**config.mk**
```make
export PLATFORM = ihp-sg13g2
export DESIGN_NAME = nd_nto1
export DESIGN_NICKNAME = d
export VERILOG_FILES = /design/src/rtl/nd_nto1.sv
export SDC_FILE = /design/constraint.sdc
export NUM_CORES = 1
export LEC_CHECK = 0
export BUFFER_PORTS_ARGS = -buffer_cell sg13g2_buf_2
export CAP_MARGIN = 20
export CORE_AREA = 30 30 177 180
export DETAILED_ROUTE_END_ITERATION = 8
export DIE_AREA = 0 0 207 210
export GPL_ROUTABILITY_DRIVEN = 0
export MAX_ROUTING_LAYER = Metal4
export PLACE_DENSITY = 0.78
export SLEW_MARGIN = 20
export SYNTH_ARGS = -nofsm -noshare
export SYNTH_HDL_FRONTEND = slang
export SYNTH_SLANG_ARGS = --single-unit
```
**constraint.sdc**
```tcl
create_clock -name i_clk -period 2.4 [get_ports i_clk]
set_input_delay 0.72 -clock i_clk [delete_from_list [all_inputs] [get_ports i_clk]]
set_output_delay 0.72 -clock i_clk [all_outputs]
set_load 0.005 [all_outputs]
```
**src/rtl/nd_nto1.sv**
```systemverilog
// nd_nto1 -- N-to-1 message concentrator.
// Arbitrates NI four-phase input channels into a FSZ-deep message FIFO and
// drains the FIFO onto a single four-phase output channel.
//
// Ports
//   i_clk              clock, all state on the rising edge
//   reset              asynchronous active-low reset
//   ready              high from the first edge after reset release
//   rcv_addr/rcv_data  packed per-channel message, channel i at [i*W +: W]
//   rcv_req/rcv_ack    per-channel four-phase handshake
//   snd0_addr/data     output message, held stable while snd0_req=1
//   snd0_req/snd0_ack  output four-phase handshake
//   count              FIFO occupancy (excludes the message in the output reg)

`ifndef NS_MESSAGE_FIFO_SIZE
`define NS_MESSAGE_FIFO_SIZE 4
`endif
`ifndef NS_ADDRESS_SIZE
`define NS_ADDRESS_SIZE 8
`endif
`ifndef NS_DATA_SIZE
`define NS_DATA_SIZE 16
`endif

module nd_nto1 #(
    parameter int NI  = 2,
    parameter int FSZ = `NS_MESSAGE_FIFO_SIZE,
    parameter int ASZ = `NS_ADDRESS_SIZE,
    parameter int DSZ = `NS_DATA_SIZE,
    parameter int ARB = 0
) (
    input  logic                     i_clk,
    input  logic                     reset,
    output logic                     ready,
    input  logic [NI*ASZ-1:0]        rcv_addr,
    input  logic [NI*DSZ-1:0]        rcv_data,
    input  logic [NI-1:0]            rcv_req,
    output logic [NI-1:0]            rcv_ack,
    output logic [ASZ-1:0]           snd0_addr,
    output logic [DSZ-1:0]           snd0_data,
    output logic                     snd0_req,
    input  logic                     snd0_ack,
    output logic [$clog2(FSZ+1)-1:0] count
);
    localparam int PW = $clog2(NI);
    localparam int FW = $clog2(FSZ);
    localparam int CW = $clog2(FSZ+1);

    logic              ready_q, ready_d;
    logic [NI-1:0]     ack_q, ack_d;
    logic [PW-1:0]     ptr_q, ptr_d;
    logic [FW-1:0]     head_q, head_d;
    logic [FW-1:0]     tail_q, tail_d;
    logic [CW-1:0]     count_q, count_d;
    logic              sreq_q, sreq_d;
    logic [ASZ-1:0]    saddr_q, saddr_d;
    logic [DSZ-1:0]    sdata_q, sdata_d;

    logic [ASZ-1:0]    mem_addr [FSZ];
    logic [DSZ-1:0]    mem_data [FSZ];

    logic [NI-1:0]     pend;
    logic [NI-1:0]     win_oh;
    logic              hi_found, lo_found, win_found;
    logic [PW-1:0]     hi_idx, lo_idx, win_idx;
    logic [ASZ-1:0]    win_addr;
    logic [DSZ-1:0]    win_data;
    logic              push, pop;

    // Arbitration. lo_* is the lowest pending channel overall; hi_* is the
    // lowest pending channel strictly above ptr. Round-robin takes hi_* and
    // wraps to lo_* when nothing above ptr is pending.
    always_comb begin
        pend     = rcv_req & ~ack_q;
        hi_found = 1'b0;
        lo_found = 1'b0;
        hi_idx   = '0;
        lo_idx   = '0;
        for (int i = NI - 1; i >= 0; i--) begin
            if (pend[i]) begin
                lo_found = 1'b1;
                lo_idx   = PW'(i);
                if (PW'(i) > ptr_q) begin
                    hi_found = 1'b1;
                    hi_idx   = PW'(i);
                end
            end
        end
        win_found = lo_found;
        win_idx   = (ARB == 0 && hi_found) ? hi_idx : lo_idx;

        win_oh   = '0;
        win_addr = '0;
        win_data = '0;
        for (int i = 0; i < NI; i++) begin
            if (win_found && (PW'(i) == win_idx)) begin
                win_oh[i] = 1'b1;
                win_addr  = rcv_addr[i*ASZ +: ASZ];
                win_data  = rcv_data[i*DSZ +: DSZ];
            end
        end
    end

    always_comb begin
        ready_d = 1'b1;
        // A full FIFO refuses the push even when a pop happens the same edge.
        push = ready_q && win_found && (count_q < CW'(FSZ));
        pop  = ready_q && (count_q != '0) && !sreq_q && !snd0_ack;

        ack_d = ack_q & rcv_req;
        if (push) begin
            ack_d = ack_d | win_oh;
        end

        ptr_d = ptr_q;
        if (push && ARB == 0) begin
            ptr_d = win_idx;
        end

        head_d = push ? head_q + FW'(1) : head_q;
        tail_d = pop  ? tail_q + FW'(1) : tail_q;

        count_d = count_q;
        if (push && !pop) begin
            count_d = count_q + CW'(1);
        end else if (pop && !push) begin
            count_d = count_q - CW'(1);
        end

        sreq_d  = sreq_q;
        saddr_d = saddr_q;
        sdata_d = sdata_q;
        if (pop) begin
            sreq_d  = 1'b1;
            saddr_d = mem_addr[tail_q];
            sdata_d = mem_data[tail_q];
        end else if (sreq_q && snd0_ack) begin
            sreq_d = 1'b0;
        end
    end

    always_ff @(posedge i_clk or negedge reset) begin
        if (!reset) begin
            ready_q <= 1'b0;
            ack_q   <= '0;
            ptr_q   <= PW'(NI - 1);
            head_q  <= '0;
            tail_q  <= '0;
            count_q <= '0;
            sreq_q  <= 1'b0;
            saddr_q <= '0;
            sdata_q <= '0;
        end else begin
            ready_q <= ready_d;
            ack_q   <= ack_d;
            ptr_q   <= ptr_d;
            head_q  <= head_d;
            tail_q  <= tail_d;
            count_q <= count_d;
            sreq_q  <= sreq_d;
            saddr_q <= saddr_d;
            sdata_q <= sdata_d;
        end
    end

    // Message storage carries no reset; occupancy is tracked by count/head/tail.
    always_ff @(posedge i_clk) begin
        if (push) begin
            mem_addr[head_q] <= win_addr;
            mem_data[head_q] <= win_data;
        end
    end

    assign ready     = ready_q;
    assign rcv_ack   = ack_q;
    assign snd0_addr = saddr_q;
    assign snd0_data = sdata_q;
    assign snd0_req  = sreq_q;
    assign count     = count_q;

endmodule

```
==> results of run 1 <==
## sequential cells by signal, summed over array words and instances (netlist names)
name / count
snd0_req: 1
ready: 1
count: 3
tail_q: 2
snd0_addr: 8
mem_addr: 32
snd0_data: 16
head_q: 2
mem_data: 64
rcv_ack: 2
ptr_q: 1
## worst max-delay path, stage by stage
cell and delay, ns:
buf_2 0.07, nor2b_1 0.33, a21oi_2 0.24, buf_1 0.21, a21o_1 0.21, mux2_1 0.13
## power by group through the flow
stage | registers (mW) | clock network (mW) | logic (mW)
after global placement | 4.46 | 0 | 1.74
after CTS | 4.48 | 2.79 | 1.80
after floorplan | 4.36 | 0 | 1.44
final | 4.47 | 2.78 | 1.78
after global routing | 4.54 | 2.90 | 1.92
after detailed placement | 4.49 | 0 | 1.78
## cells by family (layout without fill, tap and decap cells)
| family | count (synthesis) | count (layout) | share of synthesized area, % |
|---|---|---|---|
| AO/OA/AOI/OAI | 42 | 42 | 4.30 |
| flip-flops | 132 | 132 | 56.9 |
| AND/OR/NAND/NOR | 51 | 51 | 4.98 |
| other | 1 | 97 | 0.0639 |
| buffers and inverters | 37 | 183 | 5.78 |
| XOR/XNOR | 4 | 4 | 0.511 |
| multiplexers | 145 | 145 | 27.4 |
## through the flow
| step | std cells | cell area (um^2) |
|---|---|---|
| 4_1_cts | 654 | 14000 |
| 6_report | 654 | 14000 |
| 3_3_place_gp | 601 | 12500 |
| 3_5_place_dp | 601 | 12500 |
| 2_1_floorplan | 508 | 12100 |
| 5_1_grt | 654 | 14000 |
## per-layer routing
metal	routed length, um	global-route usage (%)	vias to the layer above
Metal2	12000	16.7	1730
Metal1	-	-	2032
Metal4	363	0	0
Metal3	8610	9.92	46
Metal5	0	-	-
## cell type report
cell class | instances | area (um^2) | share of cell area (%)
flip-flops and latches | 132 | 6470 | 46.1
repair buffers | 125 | 1080 | 7.68
clock inverters | 4 | 21.8 | 0.155
inverters | 5 | 27.2 | 0.194
clock buffers | 49 | 1500 | 10.7
multi-input cells | 242 | 4230 | 30.1
tie cells | 97 | 704 | 5.02
## path summary, 6_finish.rpt
check	start	to	slack [ns]
worst max-delay path	rcv_req[0]	mem_data[2][15]$_DFFE_PP_	0.72
worst min-delay path	ptr_q$_DFFE_PN1P_	ptr_q$_DFFE_PN1P_	0.31
max in group asynchronous	reset	snd0_addr[6]$_DFFE_PN0P_	1.27
worst min register to register	ptr_q$_DFFE_PN1P_	ptr_q$_DFFE_PN1P_	0.31
worst max register to register	rcv_ack[1]$_DFF_PN0_	mem_data[0][0]$_DFFE_PP_	0.95
min in group asynchronous	reset	snd0_data[6]$_DFFE_PN0P_	0.59
## cells in the final DEF, fill, tap and decap left out, drive strengths merged, types with 4 or more instances in the layout
master,count
a21o,26
o21ai,8
xnor2,4
buf,174
mux2,121
dfrbpq,132
nor2,4
inv,9
nand2,4
mux4,24
a21oi,7
tiehi,97
nand2b,5
and3,26
==> results_dict.tcl, run 1 <==
set metrics [dict create \
    status "finished, violations left" \
    violations "fanout limit" \
    min_period_over_period_pct 70.1 \
    cap_violations 0 \
    ys_seq_area_share_pct 56.9 \
    fillers 954 \
    n_antenna_cell 0 \
    detail-route-antenna-nets 0 \
    synthesis.area_um2 11400 \
    layout-drive-gt1-share_pct 22.2 \
    grt_usage_pct 8.97 \
    synth_area_leader_cell "dfrbpq_1" \
    ctsResizeCount 0 \
    pre_cts_ws_ns 0.313 \
    avgSynthCellArea_um2 27.6 \
    timing.hold.ws_ns 0.313 \
    grt_first_pass_wirelength_um 31500 \
    dp_hpwl_um 15400 \
    cp.required_ns 2.64 \
    synth_top_area_share_pct 56.9 \
    grt-ovfl-total 0 \
    finalSetupViolations 0 \
    setup_slack_ns 0.718 \
    synth_cell_types 29 \
    arrival_ns 1.92 \
    finalClockSkew_ns 0.0112 \
    clkPwrFrac_pct 30.8 \
    fmax_mhz 594 \
    fp.coreArea_um2 21600 \
    initial_core_util_pct 52.6 \
    power_switching_mw 1.77 \
    syn_inst 412 \
    synthFlopType "dfrbpq_1" \
    synth.most_common_cell "dfrbpq_1" \
    slew_violations 0 \
    clockBufferDepth 3 \
    leakage_nw 590 \
    slew_headroom_pct 81.0 \
    hold_path.class "reg2reg" \
    synth_area_leaders "dfrbpq_1 57%, mux2_1 19%, mux4_1 8.0%, a21o_1 2.9%, and3_1 2.9%" \
    ys_top_cells_by_count "132 x dfrbpq_1, 117 x mux2_1, 26 x a21o_1, 26 x and3_1, 24 x mux4_1" \
    fp-row-count 39 \
    tns_ns 0 \
    grt_pass1_vias 4238 \
    crit_path_end_kind "flop" \
    drc_errors 0 \
    insertion_delay_ns 0.37 \
    internal_power_mw 7.25 \
    hold_viol_final 0 \
    fp.dieH_um 210 \
    grt_antenna_before_repair 0 \
    cts_buffers 49 \
    wl_um 21000 \
    clkTransAtPathRegs_ns 0.03 \
    tightest_slew_ns 0.478 \
    drtIter0Drc 147 \
    hold_depth 2 \
    r2r_cells 5 \
    area_delta_synth_final_pct 23.5 \
    via_count 3808 \
    nWellTaps 0 \
    ys_ff_latch 132 \
    worstSetupStartpointType "primary input" \
    nets 705 \
    swShare_pct 19.6 \
    via_per_inst 5.82 \
    cp_max_fo 8 \
    drv_fanout 1 \
    cts_root_buffer "buf_8" \
    dieArea_um2 43500 \
    power.total_mw 9.02 \
    port_buffers 83 \
    grt_start_max_net_pins 17 \
    ios 84 \
    period_needed_ns 1.68 \
    die_w_um 207 \
    power_density_nw_per_um2 643 \
    cts_setup_buffers 0 \
    htreeDepth 5 \
    pwr-share-comb_pct 19.7 \
    synth-warning-count 1 \
    finish.utilization_pct 65.0 \
    wl_per_cell_um 32.1 \
    pwr-share-seq_pct 49.5 \
    first_pass_iters 4 \
    clkSinkCount 132 \
    criticalPathCategory "in2reg" \
    cts_hold_buf 0 \
    ir_drop_mv 11.6 \
    cts_tree "built" \
    rsz0062_at_grt "false" \
]
(Power assumes the default switching activity.)
==> run 2, diff against run 1 <==
==> constraint.sdc (replaced) <==
create_clock -name i_clk -period 1.6 [get_ports i_clk]
set_input_delay 0.48 -clock i_clk [delete_from_list [all_inputs] [get_ports i_clk]]
set_output_delay 0.48 -clock i_clk [all_outputs]
set_load 0.005 [all_outputs]
==> results_dict.tcl, run 2 (synthesis results as in run 1) <==
set metrics [dict create \
    initial_core_util_pct 52.6 \
    wl_per_cell_um 31.3 \
    nWellTaps 0 \
    slew_violations 0 \
    violations "fanout limit" \
    grt_first_pass_wirelength_um 31400 \
    clockBufferDepth 3 \
    nets 711 \
    fmax_mhz 782 \
    wl_um 20700 \
    fp.dieH_um 210 \
    wl_metal2_um 11800 \
    cts_tree "built" \
    tightest_slew_ns 0.326 \
    area_delta_synth_final_pct 25.8 \
    port_buffers 83 \
    hold_viol_final 0 \
    detail-route-antenna-nets 0 \
    clkTransAtPathRegs_ns 0.02 \
    cp.required_ns 1.12 \
    cts_buffers 49 \
    fp-row-count 39 \
    largest_reg_flops 64 \
    grt-ovfl-total 0 \
    criticalPathCategory "reg2out" \
    fin_area_um2 14300 \
    mostFrequentLayoutCells "132 x dfrbpq_1, 117 x mux2_1, 97 x tiehi, 91 x buf_2, 42 x buf_8" \
    finalSetupViolations 0 \
    crit_path_end_kind "output pin" \
    arrival_ns 0.80 \
    cp_max_fo 8 \
    cap_violations 0 \
    layout_commonest_cell "dfrbpq_1" \
    tns_ns 0 \
    cts_root_buffer "buf_8" \
    clkSinkCount 132 \
    htreeDepth 5 \
    power_density_nw_per_um2 952 \
    n_antenna_cell 0 \
    pre_cts_ws_ns 0.0605 \
    fp.coreArea_um2 21600 \
    timing.hold.ws_ns 0.279 \
    layout-drive-gt1-share_pct 25.5 \
    wl_metal4_um 296 \
    postPlaceCellArea_um2 12800 \
    grt_antenna_before_repair 0 \
    grt_start_max_net_pins 17 \
    grt_pass1_vias 4294 \
    ctsResizeCount 0 \
    via_count 3811 \
    crit_buf_inv 2 \
    drtIter0Drc 137 \
    rsz0062_at_grt "false" \
    insertion_delay_ns 0.37 \
    slowest_delay_ns 0.18 \
    first_pass_iters 4 \
    topRoutingLayerUsed "Metal4" \
    worstSetupStartpointType "flop" \
    dp_hpwl_um 15500 \
    top_register "mem_data" \
    wl_metal3_um 8510 \
    power.total_mw 13.6 \
    grt_usage_pct 8.86 \
    crit_chain "buf_1, buf_2" \
    period_needed_ns 1.28 \
    hold_path.class "in2reg" \
    ios 84 \
    dieArea_um2 43500 \
    via_per_inst 5.77 \
    leakage_nw 576 \
    min_period_over_period_pct 80.0 \
    ir_drop_mv 32.6 \
    finalClockSkew_ns 0.00918 \
    die_w_um 207 \
    path_delay_family "buffers and inverters" \
    setup_slack_ns 0.321 \
    slew_headroom_pct 87.0 \
    cts_setup_buffers 0 \
    status "finished, violations left" \
    drv_fanout 1 \
    critPathSlowestCell "dfrbpq_1" \
    drc_errors 0 \
    cts_hold_buf 0 \
]
-- run 2: cell count changes in the layout (fill, tap and decap cells not counted), sizes merged --
cell,before,now
buf,174,180
-- run 2: path summary, 6_finish.rpt --
kind	start	endpoint	cells after the start	slack, ns
hold / removal	snd0_ack	snd0_req$_DFFE_PN0P_	2	0.28
min in group asynchronous	reset	snd0_data[5]$_DFFE_PN0P_	1	0.38
hold reg to reg	ptr_q$_DFFE_PN1P_	ptr_q$_DFFE_PN1P_	2	0.31
max in group asynchronous	reset	snd0_data[3]$_DFFE_PN0P_	2	0.86
setup reg to reg	count[0]$_DFFE_PN0P_	snd0_data[6]$_DFFE_PN0P_	5	0.38
setup / recovery	count[1]$_DFFE_PN0P_	count[1]	2	0.32
-- run 2: cell type report --
cell class                 count  area (um^2)
inverter                       5         27.2
fill                         951         7290
sequential                   132         6470
clock buffer                  49         1500
multi-input combinational    242         4230
tie                           97          704
timing repair buffer         131         1340
clock inverter                 4         21.8
-- run 2: report_power, final --
group          total [mW]  internal, mW  switching [mW]
Clock                4.15          2.96            1.18
Combinational        2.73          1.77           0.957
Sequential           6.73          6.22           0.504
Total                13.6          11.0            2.64
-- run 2: worst reg2reg max path: cells and delay by family, from the launching register on --
kind | cells | stage delay [ns]
and+or+nand+nor | 2 | 0.37
muxes | 1 | 0.16
DFF | 1 | 0.25
buffers and inverters | 2 | 0.32
-- run 2: stage by stage --
stage,instances,util (%)
after floorplan,508,-
after detailed placement,607,59.2
final,660,66.2
after global placement,607,59.2
after CTS,660,66.2
after global routing,660,66.2
-- run 2: routing by layer --
| layer | vias to the layer above | global-route usage [%] |
|---|---|---|
| Metal3 | 45 | 9.65 |
| Metal4 | 0 | 0 |
| Metal5 | - | - |
| Metal2 | 1717 | 16.7 |
| Metal1 | 2049 | - |
==> run 3, diff against run 2 <==
--- a/config.mk
+++ b/config.mk
@@ -7,12 +7,12 @@
 export LEC_CHECK = 0
 export BUFFER_PORTS_ARGS = -buffer_cell sg13g2_buf_2
 export CAP_MARGIN = 20
-export CORE_AREA = 30 30 177 180
+export CORE_AREA = 30 30 179 182
 export DETAILED_ROUTE_END_ITERATION = 8
-export DIE_AREA = 0 0 207 210
+export DIE_AREA = 0 0 209 212
 export GPL_ROUTABILITY_DRIVEN = 0
 export MAX_ROUTING_LAYER = Metal4
-export PLACE_DENSITY = 0.78
+export PLACE_DENSITY = 0.79
 export SLEW_MARGIN = 20
 export SYNTH_ARGS = -nofsm -noshare
 export SYNTH_HDL_FRONTEND = slang
==> constraint.sdc (replaced) <==
create_clock -name i_clk -period 1.1 [get_ports i_clk]
set_input_delay 0.33 -clock i_clk [delete_from_list [all_inputs] [get_ports i_clk]]
set_output_delay 0.33 -clock i_clk [all_outputs]
set_load 0.005 [all_outputs]
==> results_dict.tcl, run 3 (synthesis results as in run 1) <==
set metrics [dict create \
    grt-ovfl-total 0 \
    slowest_delay_ns 0.24 \
    htreeDepth 5 \
    clkTransAtPathRegs_ns 0.02 \
    port_buffers 83 \
    area_delta_synth_final_pct 31.1 \
    worstSetupStartpointType "flop" \
    n_antenna_cell 0 \
    initial_core_util_pct 50.7 \
    cts_root_buffer "buf_8" \
    wl_metal3_um 9030 \
    period_needed_ns 1.09 \
    postPlaceCellArea_um2 13200 \
    min_period_over_period_pct 99.1 \
    seq_area_um2 6470 \
    tightest_slew_ns 0.293 \
    rsz0062_at_grt "true" \
    layout_commonest_cell "dfrbpq_1" \
    fp.dieH_um 212 \
    wl_metal2_um 13200 \
    largest_reg_flops 64 \
    cap_violations 0 \
    arrival_ns 1.33 \
    pre_cts_ws_ns -0.250 \
    layout-drive-gt1-share_pct 29.9 \
    fp-row-count 40 \
    insertion_delay_ns 0.37 \
    cts_hold_buf 0 \
    leakage_nw 614 \
    clkSinkCount 132 \
    dieArea_um2 44300 \
    nets 734 \
    grt_usage_pct 9.18 \
    hold_path.class "in2reg" \
    hold_viol_final 0 \
    slew_headroom_pct 88.3 \
    mostFrequentLayoutCells "129 x dfrbpq_1, 117 x mux2_1, 97 x tiehi, 94 x buf_2, 56 x buf_8" \
    wl_metal4_um 217 \
    nWellTaps 0 \
    via_count 4043 \
    grt_first_pass_wirelength_um 32900 \
    setup_slack_ns 0.00963 \
    drtIter0Drc 145 \
    via_per_inst 5.92 \
    wl_per_cell_um 32.9 \
    crit_chain "nand2b_2, a21oi_2, and3_2, buf_8, mux2_1" \
    dp_hpwl_um 16200 \
    cts_buffers 49 \
    drv_fanout 1 \
    slew_violations 0 \
    ios 84 \
    detail-route-antenna-nets 0 \
    fin_area_um2 14900 \
    power.total_mw 20.3 \
    crit_path_end_kind "flop" \
    cts_tree "built" \
    finalClockSkew_ns 0.00818 \
    fillers 961 \
    status "finished, violations left" \
    drc_errors 0 \
    power_density_nw_per_um2 1360 \
    finalSetupViolations 0 \
    first_pass_iters 4 \
    fp.coreArea_um2 22400 \
    cp.required_ns 1.34 \
    wl_um 22400 \
    criticalPathCategory "reg2reg" \
    violations "fanout limit" \
    critPathSlowestCell "and3_2" \
    grt_start_max_net_pins 17 \
    multi_input_area_um2 4250 \
    grt_antenna_before_repair 0 \
    die_w_um 209 \
    cp_max_fo 8 \
    top_register "mem_data" \
    clockBufferDepth 3 \
    ir_drop_mv 31.0 \
    fmax_mhz 917 \
    grt_pass1_vias 4340 \
]
[run 3: cell types whose count changed in the layout (fill, tap and decap cells not counted), sizes merged]
cell  previous run  this run
buf            180       203
[run 3: worst max-delay path, delay by kind of cell, from the launching register on]
kind	cells	cell delay [ns]
compound gates	1	0.12
simple gates	2	0.36
mux	1	0.17
buf+inv	1	0.13
flops	1	0.19
[run 3: worst paths after layout]
| path | from | end | slack, ns | cells after the start |
|---|---|---|---|---|
| worst max register to register | rcv_ack[0]$_DFF_PN0_ | mem_data[3][4]$_DFFE_PP_ | 0.01 | 5 |
| min in group asynchronous | reset | snd0_data[5]$_DFFE_PN0P_ | 0.24 | 1 |
| worst max-delay path | rcv_ack[0]$_DFF_PN0_ | mem_data[3][4]$_DFFE_PP_ | 0.01 | 5 |
| worst min-delay path | snd0_ack | snd0_req$_DFFE_PN0P_ | 0.12 | 2 |
| max in group asynchronous | reset | snd0_req$_DFFE_PN0P_ | 0.60 | 3 |
| worst min register to register | ptr_q$_DFFE_PN1P_ | ptr_q$_DFFE_PN1P_ | 0.30 | 2 |
[run 3: where the power goes]
group	switching, mW	internal (mW)	total [mW]
clock	1.75	4.31	6.06
combinational	1.57	2.90	4.47
sequential	0.719	9.06	9.78
[run 3: timing repair]
| item | 4_1_cts | 5_1_grt |
|---|---|---|
| endpoints found under the setup margin | 73 | 104 |
| gates resized for setup | 13 | 16 |
| pin swaps | 2 | 7 |
| setup buffers | 0 | 7 |
[run 3: area by class of cell]
type	count	area share, %
clock buffers	49	10.1
clock inverters	4	0.146
inverters	5	0.183
multi-input cells	242	28.6
flip-flops and latches	132	43.5
tie cells	97	4.73
repair buffers	154	12.8
[run 3: routing by layer]
layer   track usage (%)  share of wire, %  up-vias
Metal1                -                 -     2093
Metal2             17.8                59     1890
Metal3             9.62                40       60
Metal4           0.0593              0.97        0
Metal5                -                 0        -
[run 3: stage by stage]
| step | hold slack (ns) | std cells | setup TNS (ns) | utilization [%] |
|---|---|---|---|---|
| 2_1_floorplan | 0.272 | 508 | -2.84 | - |
| 3_3_place_gp | 0.283 | 623 | -16.73 | 58.8 |
| 3_5_place_dp | 0.295 | 623 | -20.75 | 58.8 |
| 4_1_cts | 0.105 | 676 | -0.0320 | 65.8 |
| 5_1_grt | 0.0992 | 683 | -0.607 | 66.4 |
| 6_report | 0.122 | 683 | 0 | 66.4 |
